<file path="config.mk">
export PLATFORM = ihp-sg13g2
export DESIGN_NAME = io_uart_tx_flat
export DESIGN_NICKNAME = d
export VERILOG_FILES = /design/src/rtl/io_uart_tx_pkg.sv /design/src/rtl/io_uart_tx_if.sv /design/src/rtl/io_uart_tx_sync_fifo.sv /design/src/rtl/io_uart_tx.sv /design/src/flat_wrapper.sv
export SDC_FILE = /design/constraint.sdc
export NUM_CORES = 1
export LEC_CHECK = 0
export BUFFER_PORTS_ARGS = -buffer_cell sg13g2_buf_2
export CORE_AREA = 18 18 197 200
export DETAILED_ROUTE_END_ITERATION = 7
export DIE_AREA = 0 0 215 218
export PLACE_DENSITY = 0.76
export SLEW_MARGIN = 20
export SYNTH_ARGS = -nofsm -noshare
export SYNTH_HDL_FRONTEND = slang
export SYNTH_SLANG_ARGS = --single-unit
export TNS_END_PERCENT = 10
</file>
<file path="constraint.sdc">
create_clock -name clk -period 3.65 [get_ports clk]
set_input_delay 0.5475 -clock clk [delete_from_list [all_inputs] [get_ports clk]]
set_output_delay 0.5475 -clock clk [all_outputs]
set_load 0.05 [all_outputs]
</file>
<file path="src/rtl/io_uart_tx_pkg.sv">
// Shared IO map constants and TX FSM types for the IO UART/LED responder.
// The same bit positions are used by the core-side software headers and the SOC.
package io_uart_tx_pkg;

  // One-hot word-select bits within IO_mem_addr[15:2]
  localparam int IO_LEDS_BIT      = 0;
  localparam int IO_UART_DAT_BIT  = 1;
  localparam int IO_UART_CNTL_BIT = 2;

  // Bit positions inside the UART status word
  localparam int UART_ACTIVE_BIT = 8;
  localparam int UART_FULL_BIT   = 9;
  localparam int UART_OVF_BIT    = 10;

  typedef enum logic [1:0] {
    TX_IDLE,
    TX_START,
    TX_DATA,
    TX_STOP
  } tx_state_e;

  function automatic int calcDiv(input int clkFreqHz, input int baud);
    return clkFreqHz / baud;
  endfunction

endpackage

</file>
<file path="src/rtl/io_uart_tx_if.sv">
// Core-side IO bus: the core drives address/data/strobe, the device returns read data.
interface io_uart_tx_if;

  logic [31:0] IO_mem_addr;
  logic [31:0] IO_mem_wdata;
  logic        IO_mem_wr;
  logic [31:0] IO_mem_rdata;

  modport master (
    output IO_mem_addr,
    output IO_mem_wdata,
    output IO_mem_wr,
    input  IO_mem_rdata
  );

  modport slave (
    input  IO_mem_addr,
    input  IO_mem_wdata,
    input  IO_mem_wr,
    output IO_mem_rdata
  );

endinterface

</file>
<file path="src/rtl/io_uart_tx_sync_fifo.sv">
// Synchronous FIFO with occupancy count; a push while full succeeds only
// when a pop happens in the same cycle.
module sync_fifo #(
  parameter int WIDTH = 8,
  parameter int DEPTH = 16,
  localparam int AW = $clog2(DEPTH),
  localparam int CW = AW + 1
) (
  input  logic             clk,
  input  logic             reset,
  input  logic             push,
  input  logic             pop,
  input  logic [WIDTH-1:0] din,
  output logic [WIDTH-1:0] dout,
  output logic             full,
  output logic             empty,
  output logic [CW-1:0]    count
);

  logic [WIDTH-1:0] r_mem [DEPTH];
  logic [AW-1:0]    r_wrPtr;
  logic [AW-1:0]    r_rdPtr;
  logic [CW-1:0]    r_count;
  logic             w_doPush;
  logic             w_doPop;

  assign full     = (r_count == CW'(DEPTH));
  assign empty    = (r_count == '0);
  assign count    = r_count;
  assign dout     = r_mem[r_rdPtr];
  assign w_doPop  = pop && !empty;
  assign w_doPush = push && (!full || w_doPop);

  // Storage is left unreset so it can map onto plain RAM
  always_ff @(posedge clk) begin
    if (w_doPush) begin
      r_mem[r_wrPtr] <= din;
    end
  end

  always_ff @(posedge clk) begin
    if (reset) begin
      r_wrPtr <= '0;
      r_rdPtr <= '0;
      r_count <= '0;
    end else begin
      if (w_doPush) begin
        r_wrPtr <= r_wrPtr + 1'b1;
      end
      if (w_doPop) begin
        r_rdPtr <= r_rdPtr + 1'b1;
      end
      if (w_doPush && !w_doPop) begin
        r_count <= r_count + 1'b1;
      end else if (w_doPop && !w_doPush) begin
        r_count <= r_count - 1'b1;
      end
    end
  end

endmodule

</file>
<file path="src/rtl/io_uart_tx.sv">
// IO-bus responder with an LED register and a FIFO-backed 8N1 UART transmitter.
// Reads are combinational from the address so the core samples them in the same cycle.
module io_uart_tx
  import io_uart_tx_pkg::*;
#(
  parameter int CLK_FREQ_HZ = 27000000,
  parameter int BAUD        = 115200,
  parameter int FIFO_DEPTH  = 16
) (
  input  logic             clk,
  input  logic             reset,
  io_uart_tx_if.slave      bus,
  output logic [5:0]       LEDS,
  output logic             uart_txd
);

  localparam int DIV = calcDiv(CLK_FREQ_HZ, BAUD);
  localparam int BW  = $clog2(DIV);
  localparam int CW  = $clog2(FIFO_DEPTH) + 1;

  logic [13:0]   w_sel;
  logic          w_wrLeds;
  logic          w_wrDat;
  logic          w_wrCntl;
  logic          w_pop;
  logic          w_full;
  logic          w_empty;
  logic [7:0]    w_fifoDout;
  logic [CW-1:0] w_count;
  logic          w_txActive;
  logic          w_bcntDone;
  logic          w_unused;

  logic          r_ovf;
  tx_state_e     r_state;
  logic [BW-1:0] r_bcnt;
  logic [2:0]    r_bitIdx;
  logic [7:0]    r_shift;

  tx_state_e     w_nextState;
  logic [BW-1:0] w_nextBcnt;
  logic [2:0]    w_nextBit;
  logic [7:0]    w_nextShift;
  logic          w_nextTxd;

  assign w_sel    = bus.IO_mem_addr[15:2];
  assign w_wrLeds = bus.IO_mem_wr && w_sel[IO_LEDS_BIT];
  assign w_wrDat  = bus.IO_mem_wr && w_sel[IO_UART_DAT_BIT];
  assign w_wrCntl = bus.IO_mem_wr && w_sel[IO_UART_CNTL_BIT];
  assign w_unused = &{1'b0, bus.IO_mem_addr[31:16], bus.IO_mem_addr[1:0],
                      w_sel[13:3], bus.IO_mem_wdata[31:8]};

  sync_fifo #(
    .WIDTH (8),
    .DEPTH (FIFO_DEPTH)
  ) u_fifo (
    .clk   (clk),
    .reset (reset),
    .push  (w_wrDat),
    .pop   (w_pop),
    .din   (bus.IO_mem_wdata[7:0]),
    .dout  (w_fifoDout),
    .full  (w_full),
    .empty (w_empty),
    .count (w_count)
  );

  always_ff @(posedge clk) begin
    if (reset) begin
      LEDS <= '0;
    end else if (w_wrLeds) begin
      LEDS <= bus.IO_mem_wdata[5:0];
    end
  end

  // A drop in the same store that also clears the flag still reports overflow
  always_ff @(posedge clk) begin
    if (reset) begin
      r_ovf <= 1'b0;
    end else if (w_wrDat && w_full && !w_pop) begin
      r_ovf <= 1'b1;
    end else if (w_wrCntl) begin
      r_ovf <= 1'b0;
    end
  end

  assign w_txActive = !w_empty || (r_state != TX_IDLE);

  always_comb begin
    bus.IO_mem_rdata = '0;
    if (w_sel[IO_LEDS_BIT]) begin
      bus.IO_mem_rdata = bus.IO_mem_rdata | {26'b0, LEDS};
    end
    if (w_sel[IO_UART_DAT_BIT]) begin
      bus.IO_mem_rdata[UART_OVF_BIT]    = bus.IO_mem_rdata[UART_OVF_BIT] | r_ovf;
      bus.IO_mem_rdata[UART_FULL_BIT]   = bus.IO_mem_rdata[UART_FULL_BIT] | w_full;
      bus.IO_mem_rdata[UART_ACTIVE_BIT] = bus.IO_mem_rdata[UART_ACTIVE_BIT] | w_txActive;
    end
    if (w_sel[IO_UART_CNTL_BIT]) begin
      bus.IO_mem_rdata = bus.IO_mem_rdata | 32'(w_count);
    end
  end

  always_ff @(posedge clk) begin
    if (reset) begin
      r_state  <= TX_IDLE;
      r_bcnt   <= '0;
      r_bitIdx <= '0;
      r_shift  <= '0;
      uart_txd <= 1'b1;
    end else begin
      r_state  <= w_nextState;
      r_bcnt   <= w_nextBcnt;
      r_bitIdx <= w_nextBit;
      r_shift  <= w_nextShift;
      uart_txd <= w_nextTxd;
    end
  end

  assign w_bcntDone = (r_bcnt == BW'(DIV - 1));

  // STOP chains straight into START when another byte is queued, so frames abut
  always_comb begin
    w_nextState = r_state;
    w_nextBcnt  = r_bcnt;
    w_nextBit   = r_bitIdx;
    w_nextShift = r_shift;
    w_nextTxd   = uart_txd;
    w_pop       = 1'b0;
    case (r_state)
      TX_IDLE: begin
        w_nextTxd = 1'b1;
        if (!w_empty) begin
          w_pop       = 1'b1;
          w_nextShift = w_fifoDout;
          w_nextState = TX_START;
          w_nextTxd   = 1'b0;
          w_nextBcnt  = '0;
        end
      end
      TX_START: begin
        if (w_bcntDone) begin
          w_nextState = TX_DATA;
          w_nextTxd   = r_shift[0];
          w_nextBcnt  = '0;
          w_nextBit   = '0;
        end else begin
          w_nextBcnt = r_bcnt + 1'b1;
        end
      end
      TX_DATA: begin
        if (w_bcntDone) begin
          w_nextBcnt = '0;
          if (r_bitIdx == 3'd7) begin
            w_nextState = TX_STOP;
            w_nextTxd   = 1'b1;
            w_nextBit   = '0;
          end else begin
            w_nextBit   = r_bitIdx + 1'b1;
            w_nextShift = {1'b0, r_shift[7:1]};
            w_nextTxd   = r_shift[1];
          end
        end else begin
          w_nextBcnt = r_bcnt + 1'b1;
        end
      end
      TX_STOP: begin
        if (w_bcntDone) begin
          w_nextBcnt = '0;
          if (!w_empty) begin
            w_pop       = 1'b1;
            w_nextShift = w_fifoDout;
            w_nextState = TX_START;
            w_nextTxd   = 1'b0;
          end else begin
            w_nextState = TX_IDLE;
            w_nextTxd   = 1'b1;
          end
        end else begin
          w_nextBcnt = r_bcnt + 1'b1;
        end
      end
      default: begin
        w_nextState = TX_IDLE;
        w_nextTxd   = 1'b1;
      end
    endcase
  end

endmodule

</file>
<file path="src/flat_wrapper.sv">
// flat-port wrapper written by rule: the top's interface ports become plain ports
module io_uart_tx_flat import io_uart_tx_pkg::*;
#(
  parameter int CLK_FREQ_HZ = 27000000,
  parameter int BAUD        = 115200,
  parameter int FIFO_DEPTH  = 16
)
  (clk, reset, LEDS, uart_txd, bus_IO_mem_addr, bus_IO_mem_wdata, bus_IO_mem_wr, bus_IO_mem_rdata);
  io_uart_tx_if bus_i ();
  input  logic clk;
  input  logic reset;
  output logic [5:0] LEDS;
  output logic uart_txd;
  input wire logic [$bits(bus_i.IO_mem_addr)-1:0] bus_IO_mem_addr;
  input wire logic [$bits(bus_i.IO_mem_wdata)-1:0] bus_IO_mem_wdata;
  input wire logic [$bits(bus_i.IO_mem_wr)-1:0] bus_IO_mem_wr;
  output wire logic [$bits(bus_i.IO_mem_rdata)-1:0] bus_IO_mem_rdata;
  assign bus_i.IO_mem_addr = bus_IO_mem_addr;
  assign bus_i.IO_mem_wdata = bus_IO_mem_wdata;
  assign bus_i.IO_mem_wr = bus_IO_mem_wr;
  assign bus_IO_mem_rdata = bus_i.IO_mem_rdata;
  io_uart_tx #(.CLK_FREQ_HZ(CLK_FREQ_HZ), .BAUD(BAUD), .FIFO_DEPTH(FIFO_DEPTH)) u_core (.clk(clk), .reset(reset), .bus(bus_i), .LEDS(LEDS), .uart_txd(uart_txd));
endmodule
</file>
<file path="ihp-sg13g2_excerpts/config.mk">
# From ihp-sg13g2/config.mk (excerpt)
# A value set with ?= is a default, which the design's own settings replace.
export DONT_USE_CELLS += \
sg13g2_lgcp_1 \
sg13g2_sighold \
sg13g2_slgcp_1 \
sg13g2_dfrbp_2
export IO_PLACER_V ?= Metal2
export IO_PLACER_H ?= Metal3
export CORE_MARGIN ?= 17.5
export PLACE_DENSITY ?= 0.65
export MIN_ROUTING_LAYER    ?= Metal2
export MAX_ROUTING_LAYER    ?= Metal5
</file>
<file path="ihp-sg13g2_excerpts/tech.lef">
# From ihp-sg13g2/lef/sg13g2_tech.lef (excerpt)
LAYER Metal1
  TYPE ROUTING ;
  DIRECTION HORIZONTAL ;
  PITCH 0.42 ;
  WIDTH 0.16 ;
END Metal1
LAYER Metal2
  TYPE ROUTING ;
  DIRECTION VERTICAL ;
  PITCH 0.48 ;
  WIDTH 0.20 ;
END Metal2
LAYER Metal3
  TYPE ROUTING ;
  DIRECTION HORIZONTAL ;
  PITCH 0.42 ;
  WIDTH 0.20 ;
END Metal3
LAYER Metal4
  TYPE ROUTING ;
  DIRECTION VERTICAL ;
  PITCH 0.48 ;
  WIDTH 0.20 ;
END Metal4
LAYER Metal5
  TYPE ROUTING ;
  DIRECTION HORIZONTAL ;
  PITCH 0.42 ;
  WIDTH 0.20 ;
END Metal5
# From ihp-sg13g2/lef/sg13g2_stdcell.lef (excerpt)
SITE CoreSite
  CLASS CORE ;
  SIZE 0.48 BY 3.78 ;
END CoreSite
</file>
<file path="ihp-sg13g2_excerpts/setRC.tcl">
# From ihp-sg13g2/setRC.tcl (excerpt)
# kohm/um and pF/um, for estimates until the routed wires are extracted.
set_layer_rc -layer Metal2 -resistance 2.53519E-03 -capacitance 1.69121E-04
set_layer_rc -layer Metal3 -resistance 1.54329E-03 -capacitance 1.82832E-04
set_layer_rc -layer Metal4 -resistance 6.31424E-04 -capacitance 1.66454E-04
set_layer_rc -layer Metal5 -resistance 6.84051E-04 -capacitance 8.57431E-05
set_wire_rc -signal -resistance 2.07259E-03 -capacitance 1.73072E-04
set_wire_rc -clock -resistance 2.48603E-03 -capacitance 1.44812E-04
</file>
<file path="ihp-sg13g2_excerpts/cells.lib">
/* An excerpt, not the whole library; the values are those that the flow read. It holds, for a
   selection of cell families, the type with the most total area after synthesis of the first run.
   It also covers part of the worst setup path after synthesis of the first run. Delay tables are
   given for some arcs of that path, cut to the rows and columns near its slews and loads. Of an
   arc's conditions, only those that set its delay on the path are kept. Other cells, attributes and
   tables are omitted. */
/* ihp-sg13g2/lib/sg13g2_stdcell_typ_1p20V_25C.lib */
library (sg13g2_stdcell_typ_1p20V_25C) {
  delay_model : table_lookup;
  capacitive_load_unit (1,pf);
  leakage_power_unit : "1pW";
  time_unit : "1ns";
  voltage_unit : "1V";
  input_threshold_pct_fall : 50;
  input_threshold_pct_rise : 50;
  nom_temperature : 25;
  nom_voltage : 1.2;
  output_threshold_pct_fall : 50;
  output_threshold_pct_rise : 50;
  slew_lower_threshold_pct_fall : 20;
  slew_lower_threshold_pct_rise : 20;
  slew_upper_threshold_pct_fall : 80;
  slew_upper_threshold_pct_rise : 80;
  operating_conditions (sg13g2_stdcell_typ_1p20V_25C) {
    process : 1;
    temperature : 25;
    voltage : 1.2;
  }
  lu_table_template (TIMING_DELAY_7x7ds1) {
    variable_1 : input_net_transition;
    variable_2 : total_output_net_capacitance;
  }
  cell (sg13g2_and2_1) {
    area : 9.072;
    pin (X) {
      direction : "output";
      function : "(A*B)";
      timing () {
        related_pin : "B";
        timing_sense : positive_unate;
        timing_type : combinational;
        cell_rise (TIMING_DELAY_7x7ds1) {
          index_1 ("0.0186, 0.0966");
          index_2 ("0.001, 0.0234");
          values ( \
            "0.0708644, 0.139707", \
            "0.101782, 0.171414" \
          );
        }
      }
    }
    pin (A) {
      direction : "input";
      capacitance : 0.00254256;
    }
    pin (B) {
      direction : "input";
      capacitance : 0.00253612;
    }
  }
  cell (sg13g2_buf_1) {
    area : 7.2576;
    cell_leakage_power : 110.317;
    pin (X) {
      direction : "output";
      function : "A";
    }
    pin (A) {
      direction : "input";
      capacitance : 0.00226339;
    }
  }
  cell (sg13g2_buf_4) {
    area : 14.5152;
    pin (X) {
      direction : "output";
      function : "A";
      timing () {
        related_pin : "A";
        timing_sense : positive_unate;
        timing_type : combinational;
        cell_fall (TIMING_DELAY_7x7ds1) {
          index_1 ("0.0186, 0.0966, 0.174");
          index_2 ("0.001, 0.0936");
          values ( \
            "0.0624446, 0.126646", \
            "0.0998451, 0.165055", \
            "0.124525, 0.191821" \
          );
        }
      }
    }
    pin (A) {
      direction : "input";
      capacitance : 0.00370215;
    }
  }
  cell (sg13g2_dfrbpq_1) {
    area : 48.9888;
    cell_leakage_power : 510.516;
    pin (Q) {
      direction : "output";
      function : "IQ";
    }
    pin (CLK) {
      direction : "input";
      capacitance : 0.00276968;
    }
    pin (D) {
      direction : "input";
      capacitance : 0.00141962;
    }
    pin (RESET_B) {
      direction : "input";
      capacitance : 0.00508666;
    }
    ff (IQ,IQN) {
      clear : "RESET_B'";
      clocked_on : "CLK";
      next_state : "D";
    }
  }
  cell (sg13g2_mux2_1) {
    area : 18.144;
    cell_leakage_power : 246.339;
    pin (X) {
      direction : "output";
      function : "(!S*A0)+(S*A1)";
      timing () {
        related_pin : "S";
        timing_sense : negative_unate;
        timing_type : combinational;
        when : "(A0 * !A1)";
        cell_rise (TIMING_DELAY_7x7ds1) {
          index_1 ("0.0186, 0.0966, 0.174");
          index_2 ("0.001, 0.0234");
          values ( \
            "0.115562, 0.184804", \
            "0.148863, 0.218209", \
            "0.169573, 0.238893" \
          );
        }
      }
    }
    pin (A0) {
      direction : "input";
      capacitance : 0.00278055;
    }
    pin (A1) {
      direction : "input";
      capacitance : 0.00288461;
    }
    pin (S) {
      direction : "input";
      capacitance : 0.00505031;
    }
  }
  cell (sg13g2_nand4_1) {
    area : 10.8864;
    pin (Y) {
      direction : "output";
      function : "!(A*B*C*D)";
      timing () {
        related_pin : "C";
        timing_sense : negative_unate;
        timing_type : combinational;
        cell_fall (TIMING_DELAY_7x7ds1) {
          index_1 ("0.0186, 0.0966");
          index_2 ("0.001, 0.0234, 0.039");
          values ( \
            "0.0791897, 0.257114, 0.379621", \
            "0.10484, 0.287102, 0.410026" \
          );
        }
      }
    }
    pin (A) {
      direction : "input";
      capacitance : 0.00287103;
    }
    pin (B) {
      direction : "input";
      capacitance : 0.00301034;
    }
    pin (C) {
      direction : "input";
      capacitance : 0.00302907;
    }
    pin (D) {
      direction : "input";
      capacitance : 0.00299934;
    }
  }
}
</file>
# Word-level counts from Yosys, hierarchy flattened
# Memories as Yosys holds them, arrays and structs flattened. A register that Yosys moved wholly into a read port is not among the register bits.
# Index checks and enable logic that the tools add are counted.
[op_classes] reduce_logical=28 eq_ne=12 n_mux=39 addsub=6 n_bitwise=4
[ops] operator="8-bit 2-to-1 mux" count=6
[ops] operator="32-bit 2-to-1 mux" count=1
[ops] operator="8-bit case mux with 3 select lines" count=1
[ops] operator="8-bit case mux with 2 select lines" count=1
[ops] operator="1-bit 2-to-1 mux" count=12
[ops] operator="3-bit 2-to-1 mux" count=4
[ops] operator="11-bit by 5-bit OR with 11-bit output" count=1
[ops] operator="2-bit 2-to-1 mux" count=5
[ops] operator="5-bit 2-to-1 mux" count=2
[ops] operator="1-bit logical AND" count=9
[ops] operator="4-bit by 1-bit adder with 4-bit output (second input constant)" count=2
[ops] operator="8-bit by 1-bit adder with 8-bit output (second input constant)" count=1
[ops] operator="8-bit equality test (second input constant)" count=1
[ops] operator="4-bit 2-to-1 mux" count=2
[ops] operator="2-bit by 1-bit inequality test with 1-bit output (second input constant)" count=4
[ops] operator="2-bit case mux with 4 select lines" count=1
[ops] operator="2-bit nonzero test" count=4
[ops] operator="6-bit 2-to-1 mux" count=1
[ops] operator="3-bit case mux with 2 select lines" count=1
[ops] operator="3-bit AND reduction" count=2
[ops] operator="5-bit by 1-bit adder with 5-bit output (second input constant)" count=1
[ops] operator="5-bit equality test (second input constant)" count=1
[ops] operator="1-bit logical NOT" count=5
[ops] operator="5-bit logical NOT" count=1
[ops] operator="other kinds (15)" count=20
[totals] ff_bits=42 memories=1 inputBits=67 mem_bits_rw=128 elab_cells=100 out_inout_bits=39
[mem_list] name="u_core.u_fifo.r_mem" depth=16 width=8 read_ports=1 rd_ports_with_merged_regs=1 write_ports=1 line_no="io_uart_tx_sync_fifo.sv:20" source="logic [WIDTH-1:0] r_mem [DEPTH];"

# Logic depth before layout (Yosys ltp)
# Gate-level depths: netlist of the first run.
[depth] depth_word=11 mapped_depth=9 mapped_depth_nobuf=5

# By module
# Synthesis of the first run repeated with hierarchy kept, for this count alone.
[hier_totals] hier_cells=692 hier_area_um2=16109.7
[by_module_without_submodules] mod="sync_fifo" instances=1 area_each_um2=12862.2 cells_each=467 seq_area_each_um2=7103.4
[by_module_without_submodules] mod="io_uart_tx" instances=1 area_each_um2=3247.5 cells_each=225 seq_area_each_um2=1420.7

# Worst setup path after synthesis of the first run
# Ideal clock, no wire load.
[synth_timing] path_type="input to register" start="in bus_IO_mem_wr" end="mem u_core.u_fifo.r_mem[15][0]" arrival_ps=1461 path_buffers=4 path_stages=9 setup_time_ps=118 setup_slack_ps=2071 required_time_ps=3532 path_cell_list="and2_1 -> buf_1 -> nand2_1 -> o21ai_1 -> buf_2 -> buf_8 -> nand4_1 -> buf_4 -> mux2_1"
[synth_between] elab_chain_len=4
[synth_lines] item="start: declaration" line_no="flat_wrapper.sv:16" source="input wire logic [$bits(bus_i.IO_mem_wr)-1:0] bus_IO_mem_wr;"
[synth_lines] item="1-bit logical AND" line_no="io_uart_tx.sv:48" source="assign w_wrDat = bus.IO_mem_wr && w_sel[IO_UART_DAT_BIT];"
[synth_lines] item="1-bit logical AND" line_no="io_uart_tx_sync_fifo.sv:32" source="assign w_doPush = push && (!full || w_doPop);"
[synth_lines] item="1-bit 2-to-1 mux" line_no="io_uart_tx_sync_fifo.sv:36" source="if (w_doPush) begin"
[synth_lines] item="1-bit 2-to-1 mux (implied by the code)" line_no="io_uart_tx_sync_fifo.sv:37" source="r_mem[r_wrPtr] <= din;"
[synth_lines] item="end: declaration" line_no="io_uart_tx_sync_fifo.sv:20"
# No other way between the ends.

# Worst setup path after layout of the first run
[layout_timing] start="reg u_core.r_bcnt[0]" end="mem u_core.u_fifo.r_mem[13][0]"
[layout_between] elab_chain_len=8
[layout_lines] item="start: declaration" line_no="io_uart_tx.sv:36" source="logic [BW-1:0] r_bcnt;"
[layout_lines] item="start signal: assignment" line_no="io_uart_tx.sv:113" source="r_bcnt <= w_nextBcnt;"
[layout_lines] item="8-bit equality test" line_no="io_uart_tx.sv:120" source="assign w_bcntDone = (r_bcnt == BW'(DIV - 1));"
[layout_lines] item="1-bit 2-to-1 mux" line_no="io_uart_tx.sv:168" source="if (w_bcntDone) begin"
[layout_lines] item="1-bit case mux with 2 select lines" line_no="io_uart_tx.sv:130" source="case (r_state)"
[layout_lines] item="1-bit logical AND" line_no="io_uart_tx_sync_fifo.sv:31" source="assign w_doPop = pop && !empty;"
[layout_lines] item="1-bit logical OR" line_no="io_uart_tx_sync_fifo.sv:32"
[layout_lines] item="1-bit logical AND" line_no="io_uart_tx_sync_fifo.sv:32"
[layout_lines] item="1-bit 2-to-1 mux" line_no="io_uart_tx_sync_fifo.sv:36"
[layout_lines] item="1-bit 2-to-1 mux (implied by the code)" line_no="io_uart_tx_sync_fifo.sv:37"
# No other way between the ends.

# Cells and area after synthesis of the first run, for the excerpt's cell types
[synth_cells_by_type] cell_type="dfrbpq_1" count=174 total_area_um2=8524.1
[synth_cells_by_type] cell_type="mux2_1" count=135 total_area_um2=2449.4
[synth_cells_by_type] cell_type="buf_1" count=65 total_area_um2=471.7
[synth_cells_by_type] cell_type="buf_4" count=18 total_area_um2=261.3
[synth_cells_by_type] cell_type="nand4_1" count=12 total_area_um2=130.6
[synth_cells_by_type] cell_type="and2_1" count=12 total_area_um2=108.9
[synth_cells_by_type] cell_type="types not in the excerpt (28)" count=302 total_area_um2=3813.0
[synth_cells_by_type] cell_type="total" count=718 total_area_um2=15759.0

# Slew, load and delay along the worst setup path after synthesis of the first run
# Ideal clock, no wire load.
[synth_path_start] path_type="input to register" port_arrival_ns=0.5475
[synth_path_arcs] cell_type="and2_1" pins="B to X" edge_in_out="rise to rise" input_transition_ns=0.0000 fanout=1 load_pF=0.0023 arc_delay_ns=0.0674 out_arrival_ns=0.6150
[synth_path_arcs] cell_type="buf_1" pins="A to X" edge_in_out="rise to rise" input_transition_ns=0.0233 fanout=10 load_pF=0.0294 arc_delay_ns=0.1340 out_arrival_ns=0.7490
[synth_path_arcs] cell_type="nand2_1" pins="A to Y" edge_in_out="rise to fall" input_transition_ns=0.1277 fanout=1 load_pF=0.0032 arc_delay_ns=0.0698 out_arrival_ns=0.8188
[synth_path_arcs] cell_type="o21ai_1" pins="A2 to Y" edge_in_out="fall to rise" input_transition_ns=0.0502 fanout=1 load_pF=0.0027 arc_delay_ns=0.0823 out_arrival_ns=0.9011
[synth_path_arcs] cell_type="buf_2" pins="A to X" edge_in_out="rise to rise" input_transition_ns=0.0678 fanout=4 load_pF=0.0237 arc_delay_ns=0.1147 out_arrival_ns=1.0158
[synth_path_arcs] cell_type="buf_8" pins="A to X" edge_in_out="rise to rise" input_transition_ns=0.0604 fanout=10 load_pF=0.0302 arc_delay_ns=0.0876 out_arrival_ns=1.1035
[synth_path_arcs] cell_type="nand4_1" pins="C to Y" edge_in_out="rise to fall" input_transition_ns=0.0303 fanout=1 load_pF=0.0036 arc_delay_ns=0.1033 out_arrival_ns=1.2068
[synth_path_arcs] cell_type="buf_4" pins="A to X" edge_in_out="fall to fall" input_transition_ns=0.0931 fanout=8 load_pF=0.0400 arc_delay_ns=0.1256 out_arrival_ns=1.3324
[synth_path_arcs] cell_type="mux2_1" pins="S to X" edge_in_out="fall to rise" input_transition_ns=0.0466 fanout=1 load_pF=0.0014 arc_delay_ns=0.1288 out_arrival_ns=1.4612
[synth_capture] arrival_ns=1.4612 required_time_ns=3.5322 setup_slack_ns=2.0710

==> results of run 1 <==
state kept, by name, summed over array words and instances, names as in the netlist, named ones only:
| name | flops |
|---|---|
| u_core.u_fifo.r_rdPtr | 4 |
| u_core.u_fifo.count | 5 |
| u_core.uart_txd | 1 |
| u_core.r_bitIdx | 3 |
| u_core.r_bcnt | 8 |
| u_core.r_shift | 8 |
| u_core.LEDS | 6 |
| u_core.u_fifo.r_wrPtr | 4 |
| u_core.r_ovf | 1 |
| u_core.r_state | 2 |
| u_core.u_fifo.r_mem | 128 |
layout by cell type (no fill, tap or decap):
cell      netlist  layout
buf_8           3      33
xnor2_1         3       3
and4_1          3       3
nor2b_2         1       1
buf_16          0      16
or3_1           1       1
or2_1           1       1
and3_1          3       3
dfrbpq_1      174     174
tielo           1      23
nor3_1         15      15
a22oi_1        24      24
a21oi_1        29      29
nand3_1        23      23
o21ai_1        20      20
and2_1         12      12
a21o_1          2       2
nand3b_1        4       4
nor2b_1        13      13
xor2_1          6       6
nor4_2          1       1
tiehi           1     174
or4_1           1       1
nor4_1          3       3
a221oi_1       13      13
nand2_1        32      32
inv_1          12      26
buf_1          65      51
buf_2          14      29
nand2b_1        4       4
mux4_1         33      33
nor2_1         36      36
mux2_1        135     135
nand4_1        12      12
how the worst max path moves through the flow:
stage                                        from                                    to  slack, ns  cells past startpoint
finish              u_core.r_bcnt[0]$_SDFFE_PP0P_  u_core.u_fifo.r_mem[13][0]$_DFFE_PP_       1.50                      7
CTS                 u_core.r_bcnt[0]$_SDFFE_PP0P_  u_core.u_fifo.r_mem[13][6]$_DFFE_PP_       1.47                      7
global placement                    bus_IO_mem_wr  u_core.u_fifo.r_mem[13][0]$_DFFE_PP_       1.35                      8
floorplan                           bus_IO_mem_wr  u_core.u_fifo.r_mem[15][0]$_DFFE_PP_       2.07                      9
global route        u_core.r_bcnt[0]$_SDFFE_PP0P_  u_core.u_fifo.r_mem[13][0]$_DFFE_PP_       1.26                      7
detailed placement                  bus_IO_mem_wr  u_core.u_fifo.r_mem[13][5]$_DFFE_PP_       1.35                      8
through the flow:
stage                     total power (uW)  utilization  cell area (sq um)  instances
after floorplan                       3716            -              17180        913
after global placement                3869       0.5320              16880        893
after detailed placement              3883       0.5320              16880        893
after CTS                             5821       0.5818              18460        956
after global routing                  6010       0.5818              18460        956
final                                 5807       0.5818              18460        956
Yosys cell counts, drive strengths merged:
master	instances	share of area
buf	100	0.059
inv	12	0.0041
xor2	6	0.0055
nand2b	4	0.0023
or3	1	0.00081
nor2b	14	0.0083
a22oi	24	0.017
and2	12	0.0069
mux4	33	0.080
tielo	1	0.00046
nand2	32	0.015
and3	3	0.0024
nand3	23	0.013
a221oi	13	0.012
or2	1	0.00058
mux2	135	0.16
nand4	12	0.0083
nand3b	4	0.0032
tiehi	1	0.00046
xnor2	3	0.0028
or4	1	0.00092
a21o	2	0.0016
nor2	36	0.017
dfrbpq	174	0.54
o21ai	20	0.012
nor3	15	0.0086
and4	3	0.0028
a21oi	29	0.017
nor4	4	0.0035
kinds of logic after synthesis:
| group | count (synthesis) | synth area share |
|---|---|---|
| flip-flops | 174 | 0.5409 |
| multiplexers | 168 | 0.2352 |
| AND/OR/NAND/NOR | 165 | 0.09314 |
| buffers and inverters | 112 | 0.06321 |
| AO/OA/AOI/OAI | 88 | 0.05832 |
| XOR/XNOR | 9 | 0.008290 |
| other | 2 | 0.0009211 |
layer usage:
layer   track usage  part of all wire
Metal5            0            0.0013
Metal3       0.1225              0.45
Metal2       0.1801              0.53
Metal4            0             0.016
final cells by class:
class / count / area, sq um / area share
clock buffers: 49 / 1504 / 0.08149
clock inverters: 14 / 76.20 / 0.004129
inverters: 12 / 65.32 / 0.003539
multi-input cells: 430 / 6225 / 0.3373
flip-flops and latches: 174 / 8524 / 0.4618
tie cells: 197 / 1430 / 0.07746
repair buffers: 80 / 633.2 / 0.03431
worst max-delay path: cells and delay by family, from the launching register on:
kind,cells,cell delay [ns]
muxes,1,0.26
DFF,1,0.23
AOI/OAI and AO/OA,1,0.20
buffers and inverters,2,0.38
and+or+nand+nor,3,0.95
power groups by stage:
stage	Clock, uW	Sequential [uW]	Combinational, uW
global placement	0	3010	856
CTS	1950	3000	874
global route	2040	3010	962
floorplan	0	2980	735
finish	1930	3000	879
detailed placement	0	3020	866
==> flow_metrics.tcl, run 1 <==
set metrics [dict create \
    synthCells 718 \
    fin_skew_ns 0.01701 \
    avgSynthCellArea_sq_um 21.95 \
    die_area_sq_um 46870 \
    place_congestion 0.4485 \
    routed_wl_mm 25.79 \
    std_cell_rows 47 \
    wl_metal4_um 402 \
    cp-end-kind "flip-flop" \
    grtUsageTotal 0.07439 \
    r2r-end "u_core.u_fifo.r_mem[13][0]$_DFFE_PP_" \
    ys_ff_latch 174 \
    holdPathEnd "u_core.r_ovf$_SDFFE_PP0P_" \
    status "finished with violations" \
    drv_cap 0 \
    slew-limit-headroom 0.7064 \
    rsz0062_at_grt "false" \
    overflow 0 \
    drt_first_pass_iters 4 \
    final.period_utilization 0.5898 \
    fillCellCount 1579 \
    power_density_nw_per_um2 314.6 \
    cp-start-kind "flip-flop" \
    p_clk_frac 0.333 \
    p_leak_uw 0.9443 \
    cts_hold_buf 0 \
    root_buffer "buf_8" \
    drive_gt1_frac 0.08368 \
    antenna_left 0 \
    whs_ns 0.2927 \
    worstPathRequired_ns 3.90 \
    drv_fanout 1 \
    slowest_stage "nand3_1" \
    yosysSeqAreaShare 0.5409 \
    slowest_delay_ns 0.56 \
    antennaDiodeCount 0 \
    cts_resized 0 \
    rr_startpoint "u_core.r_bcnt[0]$_SDFFE_PP0P_" \
    fin_tns_setup_ns 0 \
    worstPathArrival_ns 2.40 \
    worst-r2r-setup-slack_ns 1.50 \
    criticalPathCategory "reg -> reg" \
    synth_cell_type_count 34 \
    path_clk_slew_ns 0.03 \
    critical_path.max_fanout 8 \
    grt_pass1_vias 5921 \
    tightestPinTransition_ns 0.7362 \
    dpl.hpwl_mm 18.12 \
    finalSetupViolCount 0 \
    clock_latency_ns 0.38 \
    cts_made_buffers 49 \
    drt_iter0_drc 239 \
    clock-sinks 174 \
    crit_chain "and2_1 -> nand4_1 -> o21ai_1 -> buf_1 -> buf_1 -> nand3_1 -> mux2_1" \
    dr_wl_metal3_mm 11.70 \
    io_pins 106 \
    cts.path.max_buffers 3 \
    wl_per_cell_um 26.97 \
    start_util 0.4968 \
    wl_metal2_mm 13.65 \
    final_max_slew_viol_count 0 \
    cts_setup_buffers 0 \
    worstHoldStart "u_core.r_ovf$_SDFFE_PP0P_" \
    viasPerCell 5.916 \
    nWellTaps 0 \
    drc 0 \
    cts_tree "done" \
    grt_pass1_wl_mm 40.46 \
    nNetsFinal 1011 \
    vias 5656 \
    path_common_cell "buf_1" \
    pwr-share-comb 0.151 \
    port_buffers 29 \
    pwr-share-seq 0.516 \
    fin_ws_ns 1.497 \
    fin_crit_ns 2.153 \
    peakVddDrop_v 0.002506 \
    hold_violations 0 \
    worst_hold_path_type "reg -> reg" \
    p_int_uw 4603 \
    p_sw_frac 0.2071 \
    place_ws_ns 1.345 \
    fmax_mhz 464.5 \
    die_x_um 215 \
    holdPathStages 2 \
    coreArea_sq_um 31720 \
    p_sw_uw 1203 \
    cts_max_level 5 \
    synthesis.area_sq_um 15760 \
    yosysWarnings 1 \
    grt_antenna_before_repair 0 \
    syn2layout_area_growth_pct 17.12 \
    die_y_um 218 \
    grt_start_max_net_pins 17 \
    violations "fanout limit" \
    ff2ff_path_depth 7 \
]
(Power assumes the default switching activity.)
==> inputs of run 2 (changes only) <==
- PLACE_DENSITY: 0.76 -> 0.79
- clock period: 3.65 -> 1.9 ns (I/O delays scaled with it)
==> run 2 against run 1 <==
Against the previous run:
- the run still ends with fanout limit unresolved
- clock power is 92% higher
- critical path depth is 1 lower
- core utilization rose by 0.71 points
- final area up 1.2%
- non-clock buffer count is 26 higher
- die area unchanged
- sequential power up 92%
- register-to-register slack got worse by 1.3 ns
- first-iteration DRC count up 88%
- wire length up 0.14%
- count of clock-buffer cells in the layout is the same
- largest power group unchanged
==> flow_metrics.tcl, run 2 (synthesis gave the netlist of run 1 again) <==
set metrics [dict create \
    placed_cell_area_sq_um 17100 \
    cp_top_family "simple AND/OR/NAND/NOR gates" \
    start_util 0.4968 \
    drive_gt1_frac 0.09776 \
    peakVddDrop_v 0.02222 \
    grtUsageTotal 0.07481 \
    coreArea_sq_um 31720 \
    cts_max_level 5 \
    vias 5922 \
    worst-r2r-setup-slack_ns 0.21 \
    fin_crit_ns 1.786 \
    final.period_utilization 0.9403 \
    clock_latency_ns 0.37 \
    std_cell_rows 47 \
    worstPathRequired_ns 1.62 \
    wl_per_cell_um 26.30 \
    syn2layout_area_growth_pct 18.55 \
    multi_input_area_sq_um 6229 \
    holdPathEnd "u_core.u_fifo.r_mem[2][7]$_DFFE_PP_" \
    routed_wl_mm 25.82 \
    fmax_mhz 559.8 \
    cts_tree "done" \
    crit_chain "buf_1 -> buf_1 -> nor2_2 -> nand3_1 -> and2_1 -> buf_2" \
    cts.path.max_buffers 3 \
    regMostFlops "u_core.u_fifo.r_mem" \
    rsz0062_at_grt "false" \
    drc 0 \
    violations "fanout limit" \
    dpl.hpwl_mm 19.07 \
    path_common_cell "buf_1" \
    die_x_um 215 \
    cp-start-kind "flip-flop" \
    path_clk_slew_ns 0.03 \
    p_sw_uw 2339 \
    drt_iter0_drc 449 \
    hold_violations 0 \
    worst-path-buf-inv 3 \
    largest_reg_flops 128 \
    worstPathArrival_ns 1.50 \
    overflow 0 \
    p_int_uw 8854 \
    antennaDiodeCount 0 \
    grt_pass1_wl_mm 41.09 \
    fin_skew_ns 0.008789 \
    root_buffer "buf_8" \
    grt_start_max_net_pins 17 \
    critical_path.max_fanout 8 \
    cp.depth 6 \
    r2r-end "u_core.u_fifo.r_mem[8][3]$_DFFE_PP_" \
    pwr-share-seq 0.515 \
    design_area_sq_um 18680 \
    top_regs "u_core.u_fifo.r_mem x128, u_core.r_bcnt x8, u_core.r_shift x8" \
    final_max_slew_viol_count 0 \
    port_buffers 29 \
    clock-sinks 174 \
    pwr-share-comb 0.154 \
    die_y_um 218 \
    tightestPinTransition_ns 0.4250 \
    p_sw_frac 0.2090 \
    finalSetupViolCount 0 \
    antenna_left 0 \
    grt_pass1_vias 6047 \
    slew-limit-headroom 0.8305 \
    fillCellCount 1541 \
    fin_tns_setup_ns 0 \
    viasPerCell 6.031 \
    cp-end-kind "primary output" \
    worst_hold_path_type "in -> reg" \
    slowest_stage "dfrbpq_1" \
    drv_cap 0 \
    die_area_sq_um 46870 \
    p_clk_frac 0.332 \
    io_pins 106 \
    place_congestion 0.4435 \
    cts_made_buffers 49 \
    drt_first_pass_iters 4 \
    criticalPathCategory "reg -> out" \
    nNetsFinal 1037 \
    worstHoldStart "bus_IO_mem_wdata[7]" \
    ff_latch_area_sq_um 8524 \
    p_leak_uw 0.9401 \
    drv_fanout 1 \
    nWellTaps 0 \
    grt_antenna_before_repair 0 \
    rr_startpoint "u_core.r_bcnt[0]$_SDFFE_PP0P_" \
    ff2ff_path_depth 8 \
    status "finished with violations" \
    holdPathStages 2 \
    final_cell_mix "dfrbpq_1, tiehi, mux2_1" \
    slowest_delay_ns 0.19 \
    power_density_nw_per_um2 599.2 \
]
## run 2: timing repair
action                     CTS  global route
setup buffers                0             0
hold buffers                 0             0
resized for setup            1             0
setup endpoints to repair    1             0
## run 2: through the flow
| step | total power [uW] | setup slack (ns) | hold WS, ns | utilization | std cells |
|---|---|---|---|---|---|
| 6_report | 11190 | 0.1135 | 0.1324 | 0.5889 | 982 |
| 4_1_cts | 11210 | 0.09875 | 0.1123 | 0.5889 | 982 |
| 2_1_floorplan | 7139 | 0.5834 | 0.2768 | - | 913 |
| 3_5_place_dp | 7488 | 0.2546 | 0.2925 | 0.5390 | 919 |
| 3_3_place_gp | 7449 | 0.2852 | 0.2882 | 0.5390 | 919 |
| 5_1_grt | 11580 | 0.01659 | 0.1060 | 0.5889 | 982 |
## run 2: worst max-delay path by stage
stage	start	end	slack, ns
2_1_floorplan	bus_IO_mem_wr	u_core.u_fifo.r_mem[15][0]$_DFFE_PP_	0.58
3_3_place_gp	u_core.r_bcnt[0]$_SDFFE_PP0P_	u_core.u_fifo.r_mem[8][5]$_DFFE_PP_	0.29
3_5_place_dp	u_core.r_bcnt[0]$_SDFFE_PP0P_	u_core.u_fifo.r_mem[12][6]$_DFFE_PP_	0.25
4_1_cts	u_core.u_fifo.count[1]$_SDFFE_PP0P_	bus_IO_mem_rdata[8]	0.1
5_1_grt	u_core.u_fifo.count[1]$_SDFFE_PP0P_	bus_IO_mem_rdata[8]	0.02
6_report	u_core.r_state[1]$_SDFFE_PP0P_	bus_IO_mem_rdata[8]	0.11
## run 2: power groups by stage
stage,combinational (uW),sequential (uW),clock [uW]
floorplan,1410,5730,0
global placement,1660,5790,0
detailed placement,1690,5800,0
CTS,1700,5760,3740
global route,1890,5790,3900
finish,1720,5760,3710
## run 2: final cells by class
cell class,instances,area share
Clock buffer,49,0.08051
Clock inverter,14,0.004079
Inverter,12,0.003496
Multi-Input combinational cell,430,0.3334
Sequential cell,174,0.4562
Tie cell,197,0.07653
Timing Repair Buffer,106,0.04574
## run 2: worst reg2reg max path, stage by stage (launching register included)
cell,delay [ns]
dfrbpq_1,0.22
and2_1,0.12
nand4_1,0.21
o21ai_1,0.16
buf_1,0.20
buf_1,0.19
nand3_1,0.11
buf_2,0.19
mux2_1,0.18
## run 2: per-layer routing
layer | vias up | GRT usage | share of wire | routed length [um]
Metal4 | 8 | 0 | 0.026 | 664
Metal1 | 3056 | - | - | -
Metal3 | 150 | 0.1196 | 0.45 | 11550
Metal5 | - | 0 | 0.00058 | 15
Metal2 | 2708 | 0.1855 | 0.53 | 13600
==> inputs of run 3 (changes only) <==
- ABC_AREA: default -> 1
- CAP_MARGIN: default -> 20
- CORE_AREA: 18 18 197 200 -> 18 18 198 201
- DIE_AREA: 0 0 215 218 -> 0 0 216 219
==> run 3 against run 2 <==
Against the previous run:
- count of clock-buffer cells in the layout stayed put
- the run still ends with fanout limit unresolved
- critical path type is now reg -> reg
- fmax is 0.90% higher
- critical path depth is 9 higher
- largest power group unchanged
- power is 0.33% higher
==> flow_metrics.tcl, run 3 <==
set metrics [dict create \
    cts_max_level 5 \
    total_power_uw 11230 \
    io_pins 106 \
    r2r-end "u_core.u_fifo.count[3]$_SDFFE_PP0P_" \
    vias 7562 \
    clock-sinks 174 \
    nNetsFinal 1388 \
    dp.cells 1268 \
    antennaDiodeCount 0 \
    p_int_uw 8584 \
    slew-limit-headroom 0.8829 \
    drt_iter0_drc 415 \
    yosysSeqAreaShare 0.5368 \
    p_clk_frac 0.333 \
    cts_tree "done" \
    crit_path_start "u_core.u_fifo.count[0]$_SDFFE_PP0P_" \
    final.period_utilization 0.9318 \
    tightestPinTransition_ns 0.2937 \
    antenna_left 0 \
    avgSynthCellArea_sq_um 15.37 \
    wl_per_cell_um 22.49 \
    regMostFlops "u_core.u_fifo.r_mem" \
    fin_tns_setup_ns 0 \
    largest_reg_flops 128 \
    fmax_mhz 564.8 \
    design_area_sq_um 19070 \
    cts.path.max_buffers 3 \
    worst_hold_path_type "in -> reg" \
    worst-r2r-setup-slack_ns 0.13 \
    crit_end "u_core.u_fifo.count[3]$_SDFFE_PP0P_" \
    final_common_cell "o21ai_1" \
    ys_ff_latch 174 \
    grt_pass1_vias 7126 \
    grtUsageTotal 0.08398 \
    ff2ff_path_depth 15 \
    pwr-share-comb 0.163 \
    synth_top_area_cell "dfrbpq_1" \
    placed_cell_area_sq_um 17470 \
    cts_hold_buf 0 \
    die_area_sq_um 47300 \
    fin_skew_ns 0.01524 \
    finalSetupViolCount 0 \
    yosysWarnings 1 \
    power_density_nw_per_um2 588.8 \
    grt_start_max_net_pins 17 \
    coreArea_sq_um 32570 \
    cp-end-kind "flip-flop" \
    synthesis.area_sq_um 15880 \
    synthTopCellsByArea "dfrbpq_1, o21ai_1, nand2_1" \
    viasPerCell 5.673 \
    fin_crit_ns 1.770 \
    cts_made_buffers 49 \
    top_regs "u_core.u_fifo.r_mem x128, u_core.r_bcnt x8, u_core.r_shift x8" \
    clock_latency_ns 0.38 \
    violations "fanout limit" \
    drive_gt1_frac 0.1065 \
    root_buffer "buf_8" \
    netlist.area_leader.share 0.5368 \
    std_cell_rows 48 \
    syn2layout_area_growth_pct 20.11 \
    pwr-share-seq 0.504 \
    p_sw_uw 2646 \
    die_y_um 219 \
    holdPathStages 2 \
    drv_cap 0 \
    dpl.hpwl_mm 22.75 \
    p_sw_frac 0.2356 \
    place_congestion 0.4729 \
    rr_startpoint "u_core.u_fifo.count[0]$_SDFFE_PP0P_" \
    final_max_slew_viol_count 0 \
    path_clk_slew_ns 0.03 \
    final_cell_mix "o21ai_1, dfrbpq_1, tiehi" \
    drv_fanout 1 \
    overflow 0 \
    peakVddDrop_v 0.02632 \
    hold_violations 0 \
    cp-start-kind "flip-flop" \
    final_cells 1333 \
    drt_first_pass_iters 4 \
    grt_pass1_wl_mm 46.61 \
    die_x_um 216 \
    worstPathRequired_ns 2.16 \
    routed_wl_mm 29.98 \
    port_buffers 29 \
    synth_cell_type_count 31 \
    synth-main-ff-cell "dfrbpq_1" \
    critical_path.max_fanout 6 \
    synthCells 1033 \
    nWellTaps 0 \
    fillCellCount 1757 \
    start_util 0.4875 \
    criticalPathCategory "reg -> reg" \
    worstPathArrival_ns 2.03 \
    drc 0 \
    p_leak_uw 0.9409 \
    grt_antenna_before_repair 0 \
    synth_most_common_cell "o21ai_1" \
    synthTopCellsByCount "o21ai_1, dfrbpq_1, nand2_1" \
    status "finished with violations" \
]
## run 3: cell count changes in the layout (fill, tap and decap cells not counted), sizes merged, moves of 49 or more
cell | before | now
nand3 | 23 | 72
o21ai | 20 | 191
inv | 26 | 97
a21oi | 29 | 86
nand2 | 32 | 195
mux2 | 135 | 2
## run 3: cells by family after synthesis
kind of cell	Yosys count	share of synthesized area
XOR/XNOR	3	0.002742
flip-flops	174	0.5368
AND/OR/NAND/NOR	405	0.2163
buffers and inverters	168	0.08124
multiplexers	2	0.002285
other	2	0.0009141
AO/OA/AOI/OAI	279	0.1597
## run 3: layer usage
metal,track usage,part of all wire,up-vias,routed length [um]
Metal5,0.001738,0.0055,-,166
Metal4,0.0001877,0.046,6,1380
Metal3,0.1205,0.40,254,12140
Metal2,0.2264,0.54,3386,16290
Metal1,-,-,3916,-
## run 3: critical path, cell delays in order (launching register included)
cell	delay [ns]
dfrbpq_1	0.23
nor2_1	0.14
nand2_2	0.10
nor2b_2	0.11
nor2b_2	0.05
nand2_2	0.05
buf_1	0.15
nand3_1	0.22
nand2_1	0.10
inv_1	0.05
a21oi_1	0.07
nand2_1	0.12
nand2_1	0.07
nand2_1	0.06
nand2_1	0.04
nor2b_1	0.09
## run 3: worst min-delay path by stage
stage,from,end,slack (ns)
after floorplan,u_core.u_fifo.r_rdPtr[3]$_SDFFE_PP0P_,flip-flop,0.26
after detailed placement,u_core.u_fifo.r_mem[14][6]$_DFFE_PP_,u_core.u_fifo.r_mem[14][6]$_DFFE_PP_,0.28
after global routing,reset,u_core.r_shift[7]$_SDFFE_PP0P_,0.06
after global placement,u_core.u_fifo.r_rdPtr[3]$_SDFFE_PP0P_,u_core.u_fifo.r_rdPtr[3]$_SDFFE_PP0P_,0.27
after CTS,reset,u_core.r_shift[7]$_SDFFE_PP0P_,0.07
final,reset,u_core.r_shift[7]$_SDFFE_PP0P_,0.09
## run 3: repair_timing
| item | in CTS | in global routing |
|---|---|---|
| setup buffers | 0 | 2 |
| setup endpoints to repair | 0 | 7 |
| gates resized for setup | 0 | 2 |
## run 3: power groups by stage
stage                     clock (uW)  sequential, uW  combinational, uW
after CTS                       3760            5660               1790
after global placement             0            5690               1720
final                           3740            5660               1830
after detailed placement           0            5710               1770
after floorplan                    0            5650               1320
after global routing            3920            5690               2030
## run 3: through the flow
stage / setup slack [ns] / hold WS [ns] / utilization
2_1_floorplan: 0.5192 / 0.2568 / -
3_3_place_gp: 0.2398 / 0.2729 / 0.5365
3_5_place_dp: 0.1854 / 0.2797 / 0.5365
4_1_cts: 0.1182 / 0.07364 / 0.5850
5_1_grt: -0.01675 / 0.05740 / 0.5856
6_report: 0.1295 / 0.09023 / 0.5856
## run 3: final cells by class
type / instances / area [sq um] / share of cell area
Multi-Input combinational cell: 689 / 6051 / 0.3173
Sequential cell: 174 / 8524 / 0.4469
Tie cell: 197 / 1430 / 0.07496
Clock inverter: 14 / 76.20 / 0.003995
Inverter: 83 / 459.0 / 0.02407
Timing Repair Buffer: 127 / 1029 / 0.05394
Clock buffer: 49 / 1504 / 0.07886
